### config.mk
export PLATFORM = ihp-sg13g2
export DESIGN_NAME = pipe_hazard_ctrl
export DESIGN_NICKNAME = d
export VERILOG_FILES = /design/src/rtl/pipe_hazard_ctrl.sv
export SDC_FILE = /design/constraint.sdc
export NUM_CORES = 1
export LEC_CHECK = 0
export CAP_MARGIN = 20
export CORE_MARGIN = 22
export CORE_UTILIZATION = 40
export CTS_BUF_LIST = sg13g2_buf_8
export CTS_CLUSTER_DIAMETER = 60
export CTS_CLUSTER_SIZE = 6
export DETAILED_ROUTE_END_ITERATION = 16
export DONT_BUFFER_PORTS = 1
export MAX_ROUTING_LAYER = Metal4
export PLACE_DENSITY = 0.56
export SYNTH_ARGS = -nofsm -noshare
export SYNTH_HDL_FRONTEND = slang
export SYNTH_SLANG_ARGS = --single-unit
### constraint.sdc
create_clock -name clk -period 1.4 [get_ports clk]
set_input_delay 0.07 -clock clk [delete_from_list [all_inputs] [get_ports clk]]
set_output_delay 0.07 -clock clk [all_outputs]
set_load 0.02 [all_outputs]
### src/rtl/pipe_hazard_ctrl.sv
// Central stall/flush sequencer for the 5-stage pipeline: arbitrates data-memory
// wait states, EX-stage redirects and load-use hazards into pipeline-register controls.
module pipe_hazard_ctrl #(
  parameter int unsigned MEM_TIMEOUT = 15
) (
  input  logic        clk,
  input  logic        rst_n,
  input  logic [4:0]  id_rs,
  input  logic [4:0]  id_rt,
  input  logic        id_uses_rt,
  input  logic        ex_memread,
  input  logic [4:0]  ex_wn,
  input  logic        ex_redirect,
  input  logic        mem_access,
  input  logic        dmem_ready,
  output logic        pc_en,
  output logic        ifid_en,
  output logic        ifid_flush,
  output logic        idex_en,
  output logic        idex_flush,
  output logic        exmem_en,
  output logic        memwb_kill,
  output logic        dmem_req,
  output logic        mem_timeout,
  output logic [15:0] stall_cnt
);

  typedef enum logic [1:0] {
    RUN      = 2'd0,
    MEM_WAIT = 2'd1,
    ERR      = 2'd2
  } state_e;

  typedef enum logic [1:0] {
    CAUSE_NONE     = 2'd0,
    CAUSE_MEM      = 2'd1,
    CAUSE_REDIRECT = 2'd2,
    CAUSE_LOADUSE  = 2'd3
  } cause_e;

  // Last wait_cnt value tolerated in MEM_WAIT before declaring a timeout.
  localparam logic [7:0] WAIT_LAST = 8'(MEM_TIMEOUT - 1);

  state_e      state_q, state_d;
  logic [7:0]  wait_cnt_q, wait_cnt_d;
  logic        mem_timeout_q, mem_timeout_d;
  logic [15:0] stall_cnt_q, stall_cnt_d;

  logic   load_use;
  logic   mem_stall;
  cause_e cause;

  // Hazard detection and priority arbitration.
  always_comb begin
    load_use  = ex_memread && (ex_wn != 5'd0) &&
                ((ex_wn == id_rs) || (id_uses_rt && (ex_wn == id_rt)));
    mem_stall = !dmem_ready &&
                (((state_q == RUN) && mem_access) || (state_q == MEM_WAIT));

    cause = CAUSE_NONE;
    if (mem_stall) begin
      cause = CAUSE_MEM;
    end else if (ex_redirect) begin
      cause = CAUSE_REDIRECT;
    end else if (load_use) begin
      cause = CAUSE_LOADUSE;
    end
  end

  // NOTE: every signal written here gets a default first, so no path leaves
  // it unassigned and no latch is inferred.
  always_comb begin
    pc_en      = 1'b1;
    ifid_en    = 1'b1;
    ifid_flush = 1'b0;
    idex_en    = 1'b1;
    idex_flush = 1'b0;
    exmem_en   = 1'b1;
    memwb_kill = 1'b0;
    dmem_req   = 1'b0;

    // While reset is held the pipeline sees idle controls whatever the state.
    if (rst_n) begin
      case (state_q)
        ERR: begin
          pc_en      = 1'b0;
          ifid_en    = 1'b0;
          idex_en    = 1'b0;
          exmem_en   = 1'b0;
          memwb_kill = 1'b1;
        end
        default: begin
          dmem_req = (state_q == MEM_WAIT) || mem_access;
          case (cause)
            CAUSE_MEM: begin
              pc_en      = 1'b0;
              ifid_en    = 1'b0;
              idex_en    = 1'b0;
              exmem_en   = 1'b0;
              memwb_kill = 1'b1;
            end
            CAUSE_REDIRECT: begin
              ifid_flush = 1'b1;
              idex_flush = 1'b1;
            end
            CAUSE_LOADUSE: begin
              pc_en      = 1'b0;
              ifid_en    = 1'b0;
              idex_flush = 1'b1;
            end
            default: ;
          endcase
        end
      endcase
    end
  end

  // Wait-state FSM, timeout flag and stall counter.
  always_comb begin
    state_d       = state_q;
    wait_cnt_d    = wait_cnt_q;
    mem_timeout_d = mem_timeout_q;
    stall_cnt_d   = stall_cnt_q;

    if ((state_q != ERR) && !pc_en && (stall_cnt_q != 16'hFFFF)) begin
      stall_cnt_d = stall_cnt_q + 16'd1;
    end

    case (state_q)
      RUN: begin
        if (mem_stall) begin
          state_d    = MEM_WAIT;
          wait_cnt_d = 8'd0;
        end
      end
      MEM_WAIT: begin
        if (dmem_ready) begin
          state_d = RUN;
        end else if (wait_cnt_q == WAIT_LAST) begin
          state_d       = ERR;
          mem_timeout_d = 1'b1;
        end else begin
          wait_cnt_d = wait_cnt_q + 8'd1;
        end
      end
      ERR: begin
        mem_timeout_d = 1'b1;
      end
      default: begin
        state_d = RUN;
      end
    endcase
  end

  // NOTE: sequential state uses non-blocking assignments so every flop samples
  // the pre-edge values; reset is synchronous and only touches control state.
  always_ff @(posedge clk) begin
    if (!rst_n) begin
      state_q       <= RUN;
      wait_cnt_q    <= 8'd0;
      mem_timeout_q <= 1'b0;
      stall_cnt_q   <= 16'd0;
    end else begin
      state_q       <= state_d;
      wait_cnt_q    <= wait_cnt_d;
      mem_timeout_q <= mem_timeout_d;
      stall_cnt_q   <= stall_cnt_d;
    end
  end

  assign mem_timeout = mem_timeout_q;
  assign stall_cnt   = stall_cnt_q;

endmodule
After elaboration in Yosys (flattened, before gate mapping):

Cells that the tools add are included.

* reductions and logical operators: 21
* bitwise logic cells: 1
* muxes and demuxes: 31
* add/sub/neg operators: 2
* equality and inequality tests: 15

Operators with widths (count)
* two-way mux 8 bit: 3
* two-way mux 1 bit: 19
* adder 16 x 1 -> 16 bit (second input constant): 1
* != test 16 bit (second input constant): 1
* one-hot mux 8 bit (2 select lines): 1
* two-way mux 2 bit: 6
* == test 5 bit: 2
* adder 8 x 1 -> 8 bit (second input constant): 1
* == test 8 x 4 -> 1 bit (second input constant): 1
* != test 2 bit (second input constant): 4
* logical AND 1 bit: 7
* == test 2 bit (second input constant): 3
* one-hot mux 2 bit (3 select lines): 1
* AND reduction 3 bit: 2
* nonzero test 5 bit: 1
* == test 2 x 1 -> 1 bit (second input constant): 2
* AND reduction 4 bit: 1
* nonzero test 2 bit: 2
* OR reduction 2 bit: 2
* logical OR 1 bit: 3
* != test 3 x 2 -> 1 bit (second input constant): 1
* logical NOT 1 bit: 2
* logical NOT 2 bit: 1
* != test 2 x 1 -> 1 bit (second input constant): 1
* 2 further kinds: 2

* output and inout bits: 25
* bits in registers: 27
* logic and storage cells: 74
* input bits: 22

Depth between registers and ports, before layout:

Gate-level depths: netlist of run 1.

* depth after elaboration: 15
* mapped depth: 7
* depth with buffers taken out: 6

Worst setup path after synthesis of run 1:

No wires, ideal clock.

* kind: register to register
* from: reg stall_cnt_q[2], in the netlist stall_cnt[2]
* to: reg stall_cnt_q[11], in the netlist stall_cnt[11]
* buffers on the path: 0
* period minus slack after synthesis: 1.221 ns
* library setup time: 0.118 ns
* path slack: 0.179 ns
* arrival time: 1.103 ns
* stages on the path, launching flop included: 7
* required time: 1.282 ns
* cell sequence: dfrbpq_1 -> nand4_1 -> nor3_2 -> nand2b_1 -> nor2_2 -> nand4_1 -> mux2_1

* word-level cells in the longest chain between the ends: 2
* elaborated cells between the ends (all ways): 3
* classes of those cells: add/sub: 1; eq/ne: 1; reduce/logical: 1

Ends and longest elaborated chain
* from (decl): line 47 `logic [15:0] stall_cnt_q, stall_cnt_d;`
* from (signal assigned): line 167 `stall_cnt_q <= stall_cnt_d;`
* branches (longest 2 deep; another with adder 16 x 1 -> 16 bit)

Parallel ways; which one is timed is not known.
A chain may end at the register's enable or synchronous reset.

Worst setup path in the final report of run 1:

* from: reg state_q[1]
* to: out ifid_en

* word-level cells in the longest chain between the ends: 10
* elaborated cells between the ends (all ways): 13
* classes of those cells: eq/ne: 4; mux: 4; reduce/logical: 5

Ends and longest elaborated chain
* from (decl): line 44 `state_e state_q, state_d;`
* from (signal assigned): line 164 `state_q <= state_d;`
* logical NOT 2 bit: line 58 `(((state_q == RUN) && mem_access) || (state_q == MEM_WAIT));`
* logical AND 1 bit: line 58
* logical OR 1 bit: line 58
* logical AND 1 bit: line 57 `mem_stall = !dmem_ready &&`
* two-way mux 2 bit: line 61 `if (mem_stall) begin`
* == test 2 x 1 -> 1 bit or == test 2 bit (tied branches): line 94 `case (cause)`
* OR reduction 2 bit (no source line)
* two-way mux 1 bit: line 94
* two-way mux 1 bit (*): line 84 `case (state_q)`
* two-way mux 1 bit (*): line 83 `if (rst_n) begin`
* to (decl): line 17 `output logic ifid_en,`

Mark *: on every way between the ends. The rest lies on a longest branch, timed or not.

==> results of run 1 <==
==> state kept, by name, summed over array words and instances (netlist names) <==
signal / count
mem_timeout: 1
stall_cnt: 16
state_q: 2
wait_cnt_q: 8
==> critical path: stages (launching register included) <==
cell and delay [ps]:
dfrbpq_1 200, nor2_1 120, o21ai_1 70, and2_1 110, o21ai_1 60, buf_2 150, buf_2 140, nand2_1 70
buf_2 130
==> final cells by class <==
cell class / instances / area (sq um) / share of cell area
tie: 27 / 196 / 0.0560
clock inverter: 1 / 5.44 / 0.00156
sequential: 27 / 1320 / 0.378
multi-input combinational: 149 / 1590 / 0.455
clock buffer: 5 / 118 / 0.0337
timing repair buffer: 25 / 187 / 0.0535
inverter: 14 / 76.2 / 0.0218
==> per-layer routing <==
layer | share of wire | vias up | track usage
Metal5 | 0 | - | -
Metal1 | - | 780 | -
Metal2 | 0.53 | 601 | 0.114
Metal4 | 0.0082 | 0 | 0.000268
Metal3 | 0.46 | 21 | 0.0798
==> metrics by stage <==
stage                     area (sq um)  hold slack (ps)  utilization
final                             3500             10.4        0.481
after global routing              3500             21.8        0.481
after CTS                         3490             14.2        0.481
after detailed placement          3370              175        0.464
after global placement            3370              172        0.464
after floorplan                   3250              240            -
==> power groups by stage <==
stage,clock [mW],sequential (mW),combinational (mW)
after global routing,0.496,1.06,0.107
after floorplan,0,1.07,0.0778
after detailed placement,0,1.07,0.0944
final,0.452,1.06,0.0959
after global placement,0,1.07,0.0915
after CTS,0.469,1.06,0.0945
==> logic make-up (layout without fill, tap and decap cells) <==
kind of cell / count (synthesis) / after routing / share of synthesized area
muxes: 10 / 10 / 0.0592
xor gates and xnor gates: 15 / 15 / 0.0710
DFF: 27 / 27 / 0.432
AOI/OAI and AO/OA: 25 / 25 / 0.0835
and+or+nand+nor: 99 / 99 / 0.306
other: 1 / 27 / 0.00237
buffers and inverters: 22 / 45 / 0.0468
==> Yosys cell counts (all sizes together) <==
cell	instances	share of area
nand2	8	0.019
and3	6	0.025
nor3	7	0.025
a21oi	10	0.030
a21o	3	0.012
nand2b	5	0.015
mux2	10	0.059
nor2b	1	0.0030
nor4	2	0.011
nand4	11	0.039
nor2	27	0.065
a22oi	1	0.0035
and4	5	0.024
xor2	14	0.066
o21ai	8	0.024
tiehi	1	0.0024
dfrbpq	27	0.43
nand3	9	0.027
a221oi	3	0.014
buf	8	0.022
and2	18	0.053
xnor2	1	0.0047
inv	14	0.025
==> placed cells by master (no fill, tap or decap), drive strengths merged <==
| cell | n |
|---|---|
| a22oi | 1 |
| and2 | 18 |
| a21oi | 10 |
| nand2b | 5 |
| inv | 15 |
| dfrbpq | 27 |
| nand2 | 8 |
| nor2 | 27 |
| nand4 | 11 |
| o21ai | 8 |
| mux2 | 10 |
| xnor2 | 1 |
| and3 | 6 |
| tiehi | 27 |
| buf | 30 |
| nand3 | 9 |
| nor2b | 1 |
| xor2 | 14 |
| nor4 | 2 |
| a21o | 3 |
| a221oi | 3 |
| nor3 | 7 |
| and4 | 5 |
==> how the worst max path moves through the flow <==
stage	end	slack, ps	cells past startpoint
2_1_floorplan	stall_cnt[11]$_SDFFE_PN0P_	180	6
3_3_place_gp	stall_cnt[11]$_SDFFE_PN0P_	150	8
3_5_place_dp	stall_cnt[11]$_SDFFE_PN0P_	100	8
4_1_cts	ifid_en	60	8
5_1_grt	ifid_en	40	8
6_report	ifid_en	150	8
==> flow_summary_export.csv, run 1 <==
group,metric,value,unit
status,outcome,"complete, no violations",
pwr,switchingPower,252,uW
synthesis,ys_ff_latch,27,
floorplan,die_h,132,microns
floorplan,num_rows,22,
detailed_routing,antenna_left,0,
worst_setup_path,critical_path_class,"reg2out",
detailed_routing,wirelength,5850,microns
worst_hold_path,hold_depth,1,
finish,area_growth,14.1,%
clock_tree,cts_made_buffers,5,
placed_design,dp_hpwl,4800,microns
timing,clock.fmax,0.798,GHz
pwr,p_int,1.35,mW
placed_design,placed_cells,242,
finish,nFillCells,438,
detailed_routing,wl_metal2,3110,microns
clock_tree,tritoncts,"done",
worst_setup_path,cp-end-kind,"output pin",
timing,min_period,1250,ps
synthesis,ys_seq_area_frac,0.432,
finish,drive_gt1_frac,0.0484,
clock_tree,root_buffer,"buf_8",
timing,period_share,0.895,
floorplan,dieArea,17300,sq um
clock_tree,htreeDepth,2,
finish,fin_nets,271,
worst_setup_path,rrSetupSlack,150,ps
synthesis,syn_inst,199,
pwr,leakagePower,247,nW
floorplan,top_level_ports,47,
clock_tree,ctsHoldBuffers,0,
synthesis,synth_cell_type_count,28,
timing,finalHoldViolCount,0,
timing,relSlewSlack,0.879,
worst_setup_path,timing.rr.end,"stall_cnt[11]$_SDFFE_PN0P_",
floorplan,die_w,132,microns
run,max-cap-violations,0,
worst_setup_path,r2r_start,"state_q[1]$_SDFFE_PN0P_",
timing,final-setup-viol-count,0,
pwr,power,1.60,mW
global_routing,antenna_found_initial,0,
detailed_routing,wire_per_inst,23.6,microns
worst_setup_path,crit_arrival,1180,ps
timing,setup_tns,0,ps
worst_setup_path,worst_r2r_path_depth,8,
detailed_routing,post-route-drc-count,0,
timing,rsz0062_at_grt,"no",
clock_tree,clock_latency,150,ps
clock_tree,postCtsSetupRepairBufs,0,
pwr,power_density,459,nW/um^2
detailed_routing,wl_metal4,48,microns
worst_setup_path,crit_path_start_kind,"flip-flop",
placed_design,io_buffer_count,0,
detailed_routing,firstDrtPassIters,4,
synthesis,avgSynthCellArea,15.4,sq um
pwr,p_seq_frac,0.659,
timing,slew_viol_final,0,
timing,worstMarginPinSlew,303,ps
worst_setup_path,crit_path_start,"state_q[1]$_SDFFE_PN0P_",
placed_design,post-place-ws,102,ps
placed_design,gp_congestion,0.763,
worst_hold_path,hold_class,"in2reg",
pwr,power_frac_comb,0.060,
detailed_routing,dr_wl_metal3,2690,microns
worst_setup_path,crit_fanout,8,
floorplan,tap_cells,0,
timing,drv_fanout,0,
detailed_routing,drt_iter0_drc,51,
global_routing,grt_pass1_vias,1451,
finish,n_antenna_cell,0,
clock_tree,clock-sinks,27,
finish,final-instance-count-excl-fill,248,
floorplan,start_util,0.422,
global_routing,grt_max_degree,18,
pwr,ir_drop,0.00322,V
timing,clock_skew,2.33,ps
global_routing,gr-total-overflow,0,
synthesis,yosys_warnings,1,
synthesis,syn_area,3060,sq um
pwr,power.share.clock,0.282,
clock_tree,cts-resized-gates,0,
global_routing,grt_pass1_wl,9140,microns
global_routing,track_usage,0.0662,
worst_hold_path,min_to,"state_q[1]$_SDFFE_PN0P_",
floorplan,core_area,7260,sq um
worst_hold_path,hp-start,"rst_n",
timing,setup_slack,148,ps
clock_tree,clockBufferDepth,2,
pwr,p_sw_frac,0.157,
worst_setup_path,crit_required,1330,ps
detailed_routing,num_vias,1402,
clock_tree,cts.clk_slew.worst_paths,30,ps
detailed_routing,vias_per_cell,5.65,
No activity file was read; power rests on OpenSTA's default activity.
==> inputs of run 2 (changes only) <==
--- a/config.mk
+++ b/config.mk
@@ -7,14 +7,15 @@
 export LEC_CHECK = 0
 export CAP_MARGIN = 20
 export CORE_MARGIN = 22
-export CORE_UTILIZATION = 40
+export CORE_UTILIZATION = 55
 export CTS_BUF_LIST = sg13g2_buf_8
 export CTS_CLUSTER_DIAMETER = 60
 export CTS_CLUSTER_SIZE = 6
 export DETAILED_ROUTE_END_ITERATION = 16
 export DONT_BUFFER_PORTS = 1
 export MAX_ROUTING_LAYER = Metal4
-export PLACE_DENSITY = 0.56
+export PLACE_DENSITY = 0.73
+export REMOVE_ABC_BUFFERS = 1
 export SYNTH_ARGS = -nofsm -noshare
 export SYNTH_HDL_FRONTEND = slang
 export SYNTH_SLANG_ARGS = --single-unit
==> run 2 against run 1 <==
Compared with the run above: wire length up 2.1%; sequential share of layout area shrank 0.27 points; global-route usage up 2.0 points; setup slack got worse by 1.4 ps; non-clock buffer count up 3; total power shrank 0.40%; largest power group unchanged; final cell count up 1.2%; critical path depth down 3; fmax fell by 0.12%; flip-flop and latch count is the same; sequential power about the same.
==> flow_summary_export.csv, run 2 (same netlist as run 1, synthesis figures left out) <==
group,metric,value,unit
floorplan,tap_cells,0,
worst_hold_path,hp-start,"rst_n",
floorplan,die_h,119,microns
global_routing,grtUsagemetal4,0,
worst_setup_path,worst_path_max_delay_cell,"a21oi_1",
clock_tree,htreeDepth,2,
detailed_routing,drt_iter0_drc,96,
detailed_routing,antenna_left,0,
worst_setup_path,crit_path_frequent_cell,"and4_1",
detailed_routing,wire_per_inst,23.8,microns
placed_design,gp_congestion,0.639,
placed_design,dp_hpwl,4960,microns
worst_setup_path,crit_required,1430,ps
finish,drive_gt1_frac,0.0478,
worst_setup_path,crit_path_max_incr_delay,270,ps
worst_hold_path,hold_depth,2,
timing,period_share,0.896,
floorplan,top_level_ports,47,
worst_setup_path,r2r_start,"stall_cnt[14]$_SDFFE_PN0P_",
finish,area_growth,14.9,%
clock_tree,root_buffer,"buf_8",
global_routing,grt_max_degree,18,
worst_setup_path,crit_fanout,8,
placed_design,placed_area,3370,sq um
global_routing,grt_pass1_vias,1500,
finish,final_area,3520,sq um
worst_hold_path,hold_class,"in2reg",
global_routing,grt_pass1_wl,9710,microns
timing,final-setup-viol-count,0,
detailed_routing,wirelength,5970,microns
pwr,ir_drop,0.00258,V
clock_tree,clock_latency,140,ps
detailed_routing,vias_per_cell,5.96,
timing,clock_skew,1.07,ps
finish,fin_nets,274,
finish,largest_register_ffs,16,
worst_setup_path,rrSetupSlack,150,ps
clock_tree,ctsHoldBuffers,0,
floorplan,die_w,119,microns
clock_tree,clockBufferDepth,2,
timing,drv_fanout,0,
floorplan,num_rows,19,
clock_tree,tritoncts,"done",
worst_setup_path,crit_arrival,1280,ps
worst_hold_path,min_to,"mem_timeout$_SDFFE_PN0P_",
global_routing,grt-busiest-layer,"Metal2",
worst_setup_path,timing.rr.end,"stall_cnt[3]$_SDFFE_PN0P_",
global_routing,gr-total-overflow,0,
detailed_routing,post-route-drc-count,0,
pwr,leakagePower,126,nW
clock_tree,cts.clk_slew.worst_paths,30,ps
timing,slew_viol_final,0,
floorplan,core_area,5340,sq um
timing,finalHoldViolCount,0,
detailed_routing,firstDrtPassIters,4,
run,max-cap-violations,0,
clock_tree,clock-sinks,27,
finish,n_antenna_cell,0,
finish,final-instance-count-excl-fill,251,
worst_setup_path,crit_chain,"and2_1 > and4_1 > a21oi_1 > and4_1 > mux2_1",
global_routing,antenna_found_initial,0,
worst_setup_path,crit_path_start_kind,"flip-flop",
finish,postLayoutCoreUtil,0.659,
status,outcome,"complete, no violations",
timing,min_period,1250,ps
global_routing,grt_use_metal3,0.0892,
timing,setup_slack,146,ps
finish,final_cell_mix,"dfrbpq_1 (27), tiehi (27), buf_1 (27)",
timing,relSlewSlack,0.871,
floorplan,dieArea,14100,sq um
global_routing,track_usage,0.0860,
timing,rsz0062_at_grt,"no",
timing,clock.fmax,0.798,GHz
placed_design,io_buffer_count,0,
timing,worstMarginPinSlew,324,ps
pwr,power,1.60,mW
pwr,power_density,454,nW/um^2
placed_design,post-place-ws,11.6,ps
worst_setup_path,cp-end-kind,"flip-flop",
global_routing,use_metal2,0.168,
clock_tree,cts_made_buffers,5,
worst_setup_path,critical_path_class,"reg2reg",
floorplan,start_util,0.574,
placed_design,placed_cells,242,
detailed_routing,num_vias,1495,
worst_setup_path,worst_r2r_path_depth,5,
run 2: cell types whose count changed in the layout (fill, tap and decap cells not counted):
cell | before | now
buf_1 | 22 | 27
buf_2 | 3 | 1
nand2_1 | 8 | 7
nand2_2 | 0 | 1
nor2_1 | 26 | 25
nor2_2 | 1 | 2
run 2: per-stage QoR:
step	setup TNS, ps	hold WS, ps
4_1_cts	0	18.4
2_1_floorplan	-354	155
6_report	0	16.3
5_1_grt	0	13.5
3_5_place_dp	0	174
3_3_place_gp	0	169
run 2: layout make-up:
cell class	count	area [sq um]
Tie cell	27	196
Clock inverter	1	5.44
Clock buffer	5	118
Timing Repair Buffer	28	205
Sequential cell	27	1320
Inverter	14	76.2
Multi-Input combinational cell	149	1600
Fill cell	284	1820
run 2: routing by layer:
layer   vias up  wire length [microns]
Metal5        -                      0
Metal1      785                      -
Metal3       35                   2420
Metal4        0                    169
Metal2      675                   3380
run 2: worst max path at each step:
stage	depth (start not counted)	startpoint	end	slack (ps)
2_1_floorplan	6	ex_wn[0]	stall_cnt[3]$_SDFFE_PN0P_	-80
6_report	5	stall_cnt[14]$_SDFFE_PN0P_	stall_cnt[3]$_SDFFE_PN0P_	150
4_1_cts	7	state_q[1]$_SDFFE_PN0P_	ifid_en	50
5_1_grt	7	state_q[1]$_SDFFE_PN0P_	ifid_en	30
3_5_place_dp	7	ex_wn[0]	stall_cnt[7]$_SDFFE_PN0P_	10
3_3_place_gp	7	ex_wn[0]	stall_cnt[3]$_SDFFE_PN0P_	120
run 2: where the power goes:
group | internal [mW] | switching [mW]
Sequential | 1.05 | 0.00391
Clock | 0.266 | 0.175
Combinational | 0.0345 | 0.0651
run 2: worst max-delay path, delay by kind of cell, from the launching register on:
family	cells	cell delay (ps)
AND/OR/NAND/NOR	3	460
multiplexers	1	160
flip-flops	1	240
AO/OA/AOI/OAI	1	270
run 2: timing repair:
| action | CTS | global route |
|---|---|---|
| setup buffers | 0 | 3 |
| setup endpoints to repair | 2 | 7 |
| pin swaps | 0 | 1 |
| endpoints found under the hold margin | 0 | 0 |
| gates resized for setup | 1 | 1 |
==> inputs of run 3 (changes only) <==
--- a/config.mk
+++ b/config.mk
@@ -6,6 +6,7 @@
 export NUM_CORES = 1
 export LEC_CHECK = 0
 export CAP_MARGIN = 20
+export CORE_ASPECT_RATIO = 0.7
 export CORE_MARGIN = 22
 export CORE_UTILIZATION = 55
 export CTS_BUF_LIST = sg13g2_buf_8
==> run 3 against run 2 <==
Compared with the run above: flip-flop and latch count is the same; critical endpoint is now stall_cnt[5]$_SDFFE_PN0P_; total power is 0.11% higher; count of clock-buffer cells in the layout did not move; clock skew rose by 2.4 ps; critical path depth increased by 2; setup slack worse by 30 ps; via count about the same; largest cell class unchanged; die area grew 0.74%.
==> flow_summary_export.csv, run 3 (same netlist as run 1, synthesis figures left out) <==
group,metric,value,unit
global_routing,antenna_found_initial,0,
detailed_routing,num_vias,1494,
global_routing,grt_max_degree,18,
timing,clock_skew,3.48,ps
floorplan,tap_cells,0,
finish,multi_input_comb_area,1590,sq um
clock_tree,cts_made_buffers,5,
timing,rsz0062_at_grt,"no",
timing,final-setup-viol-count,0,
global_routing,track_usage,0.0860,
clock_tree,clock_latency,140,ps
finish,n_antenna_cell,0,
floorplan,top_level_ports,47,
timing,clock.fmax,0.779,GHz
pwr,power,1.60,mW
floorplan,core_area,5370,sq um
placed_design,dp_hpwl,4920,microns
worst_setup_path,crit_path_start_kind,"flip-flop",
pwr,leakagePower,130,nW
placed_design,placed_cells,244,
worst_setup_path,worst_path_max_delay_cell,"dfrbpq_1",
worst_setup_path,cp-end-kind,"flip-flop",
timing,drv_fanout,0,
clock_tree,tritoncts,"done",
worst_setup_path,crit_path_max_incr_delay,210,ps
run,max-cap-violations,0,
detailed_routing,drt_iter0_drc,82,
placed_design,io_buffer_count,0,
timing,min_period,1280,ps
worst_setup_path,timing.rr.end,"stall_cnt[5]$_SDFFE_PN0P_",
clock_tree,clock-sinks,27,
finish,nFillCells,277,
clock_tree,ctsHoldBuffers,0,
timing,period_share,0.917,
floorplan,num_rows,16,
detailed_routing,firstDrtPassIters,4,
pwr,power_density,456,nW/um^2
finish,seq_area,1320,sq um
floorplan,dieArea,14200,sq um
worst_setup_path,crit_fanout,8,
timing,relSlewSlack,0.865,
finish,area_growth,14.6,%
finish,fin_nets,273,
worst_setup_path,crit_path_frequent_cell,"o21ai_1",
pwr,ir_drop,0.00547,V
finish,final_cell_mix,"dfrbpq_1 (27), tiehi (27), nor2_1 (26), buf_1 (26), and2_1 (18)",
clock_tree,htreeDepth,2,
timing,finalHoldViolCount,0,
floorplan,die_h,106,microns
finish,drive_gt1_frac,0.0440,
detailed_routing,wire_per_inst,23.9,microns
detailed_routing,vias_per_cell,5.98,
finish,final-instance-count-excl-fill,250,
clock_tree,cts.clk_slew.worst_paths,30,ps
worst_setup_path,critical_path_class,"reg2reg",
worst_hold_path,hold_depth,1,
detailed_routing,wirelength,5980,microns
clock_tree,root_buffer,"buf_8",
detailed_routing,post-route-drc-count,0,
finish,largest_register_ffs,16,
detailed_routing,antenna_left,0,
global_routing,gr-total-overflow,0,
timing,slew_viol_final,0,
worst_setup_path,crit_arrival,1310,ps
worst_setup_path,crit_required,1420,ps
global_routing,grt_pass1_vias,1555,
status,outcome,"complete, no violations",
clock_tree,clockBufferDepth,2,
worst_hold_path,min_to,"state_q[1]$_SDFFE_PN0P_",
floorplan,die_w,133,microns
worst_setup_path,worst_r2r_path_depth,7,
global_routing,grt_pass1_wl,9710,microns
placed_design,gp_congestion,0.606,
timing,setup_tns,0,ps
worst_setup_path,rrSetupSlack,120,ps
floorplan,start_util,0.571,
worst_hold_path,hp-start,"rst_n",
worst_setup_path,r2r_start,"state_q[1]$_SDFFE_PN0P_",
worst_setup_path,crit_chain,"nor2_1 > o21ai_1 > and2_1 > o21ai_1 > buf_1 > and4_1 > mux2_1",
timing,worstMarginPinSlew,339,ps
worst_hold_path,hold_class,"in2reg",
## run 3: changes by cell type in the layout (fill, tap and decap cells not counted)
cell	change
buf_1	-1
nor2_1	+1
nor2_2	-1
## run 3: worst max path at each step
stage	from	end	depth (start not counted)	slack [ps]
4_1_cts	state_q[1]$_SDFFE_PN0P_	pc_en	6	120
3_3_place_gp	stall_cnt[11]$_SDFFE_PN0P_	stall_cnt[3]$_SDFFE_PN0P_	5	200
2_1_floorplan	ex_wn[0]	stall_cnt[3]$_SDFFE_PN0P_	6	-80
3_5_place_dp	state_q[1]$_SDFFE_PN0P_	stall_cnt[9]$_SDFFE_PN0P_	8	140
6_report	state_q[1]$_SDFFE_PN0P_	stall_cnt[5]$_SDFFE_PN0P_	7	120
5_1_grt	state_q[1]$_SDFFE_PN0P_	stall_cnt[5]$_SDFFE_PN0P_	7	5
## run 3: metrics by stage
stage / util / worst slack [ps] / hold WS, ps / cell area (sq um)
4_1_cts: 0.653 / 125 / 18.6 / 3510
3_5_place_dp: 0.630 / 143 / 173 / 3380
5_1_grt: 0.654 / 5.30 / 25.7 / 3510
2_1_floorplan: - / -77.6 / 155 / 3190
3_3_place_gp: 0.630 / 197 / 169 / 3380
6_report: 0.654 / 117 / 17.5 / 3510
## run 3: layout make-up
type                       count  share of cell area
clock buffer                   5              0.0336
timing repair buffer          27              0.0563
clock inverter                 1             0.00155
inverter                      14              0.0217
tie                           27              0.0558
multi-input combinational    149               0.454
sequential                    27               0.377
## run 3: power breakdown
group | total, mW | internal (mW) | switching (mW)
clock | 0.445 | 0.266 | 0.179
combinational | 0.0979 | 0.0332 | 0.0647
sequential | 1.06 | 1.05 | 0.00409
## run 3: what timing repair did
action	CTS	global route
endpoints found under the setup margin	0	1
setup buffers	0	0
gates resized for setup	0	2
## run 3: worst max-delay path: cells and delay by family (launching register included)
kind                   cells  cell delay (ps)
muxes                      1              160
AOI/OAI and AO/OA          2              140
and+or+nand+nor            3              460
DFF                        1              210
buffers and inverters      1              190
## run 3: per-layer routing
metal	up-vias	global-route usage	wire, microns
Metal5	-	-	0
Metal4	0	0.00102	196
Metal3	42	0.0889	2410
Metal2	669	0.167	3370
Metal1	783	-	-
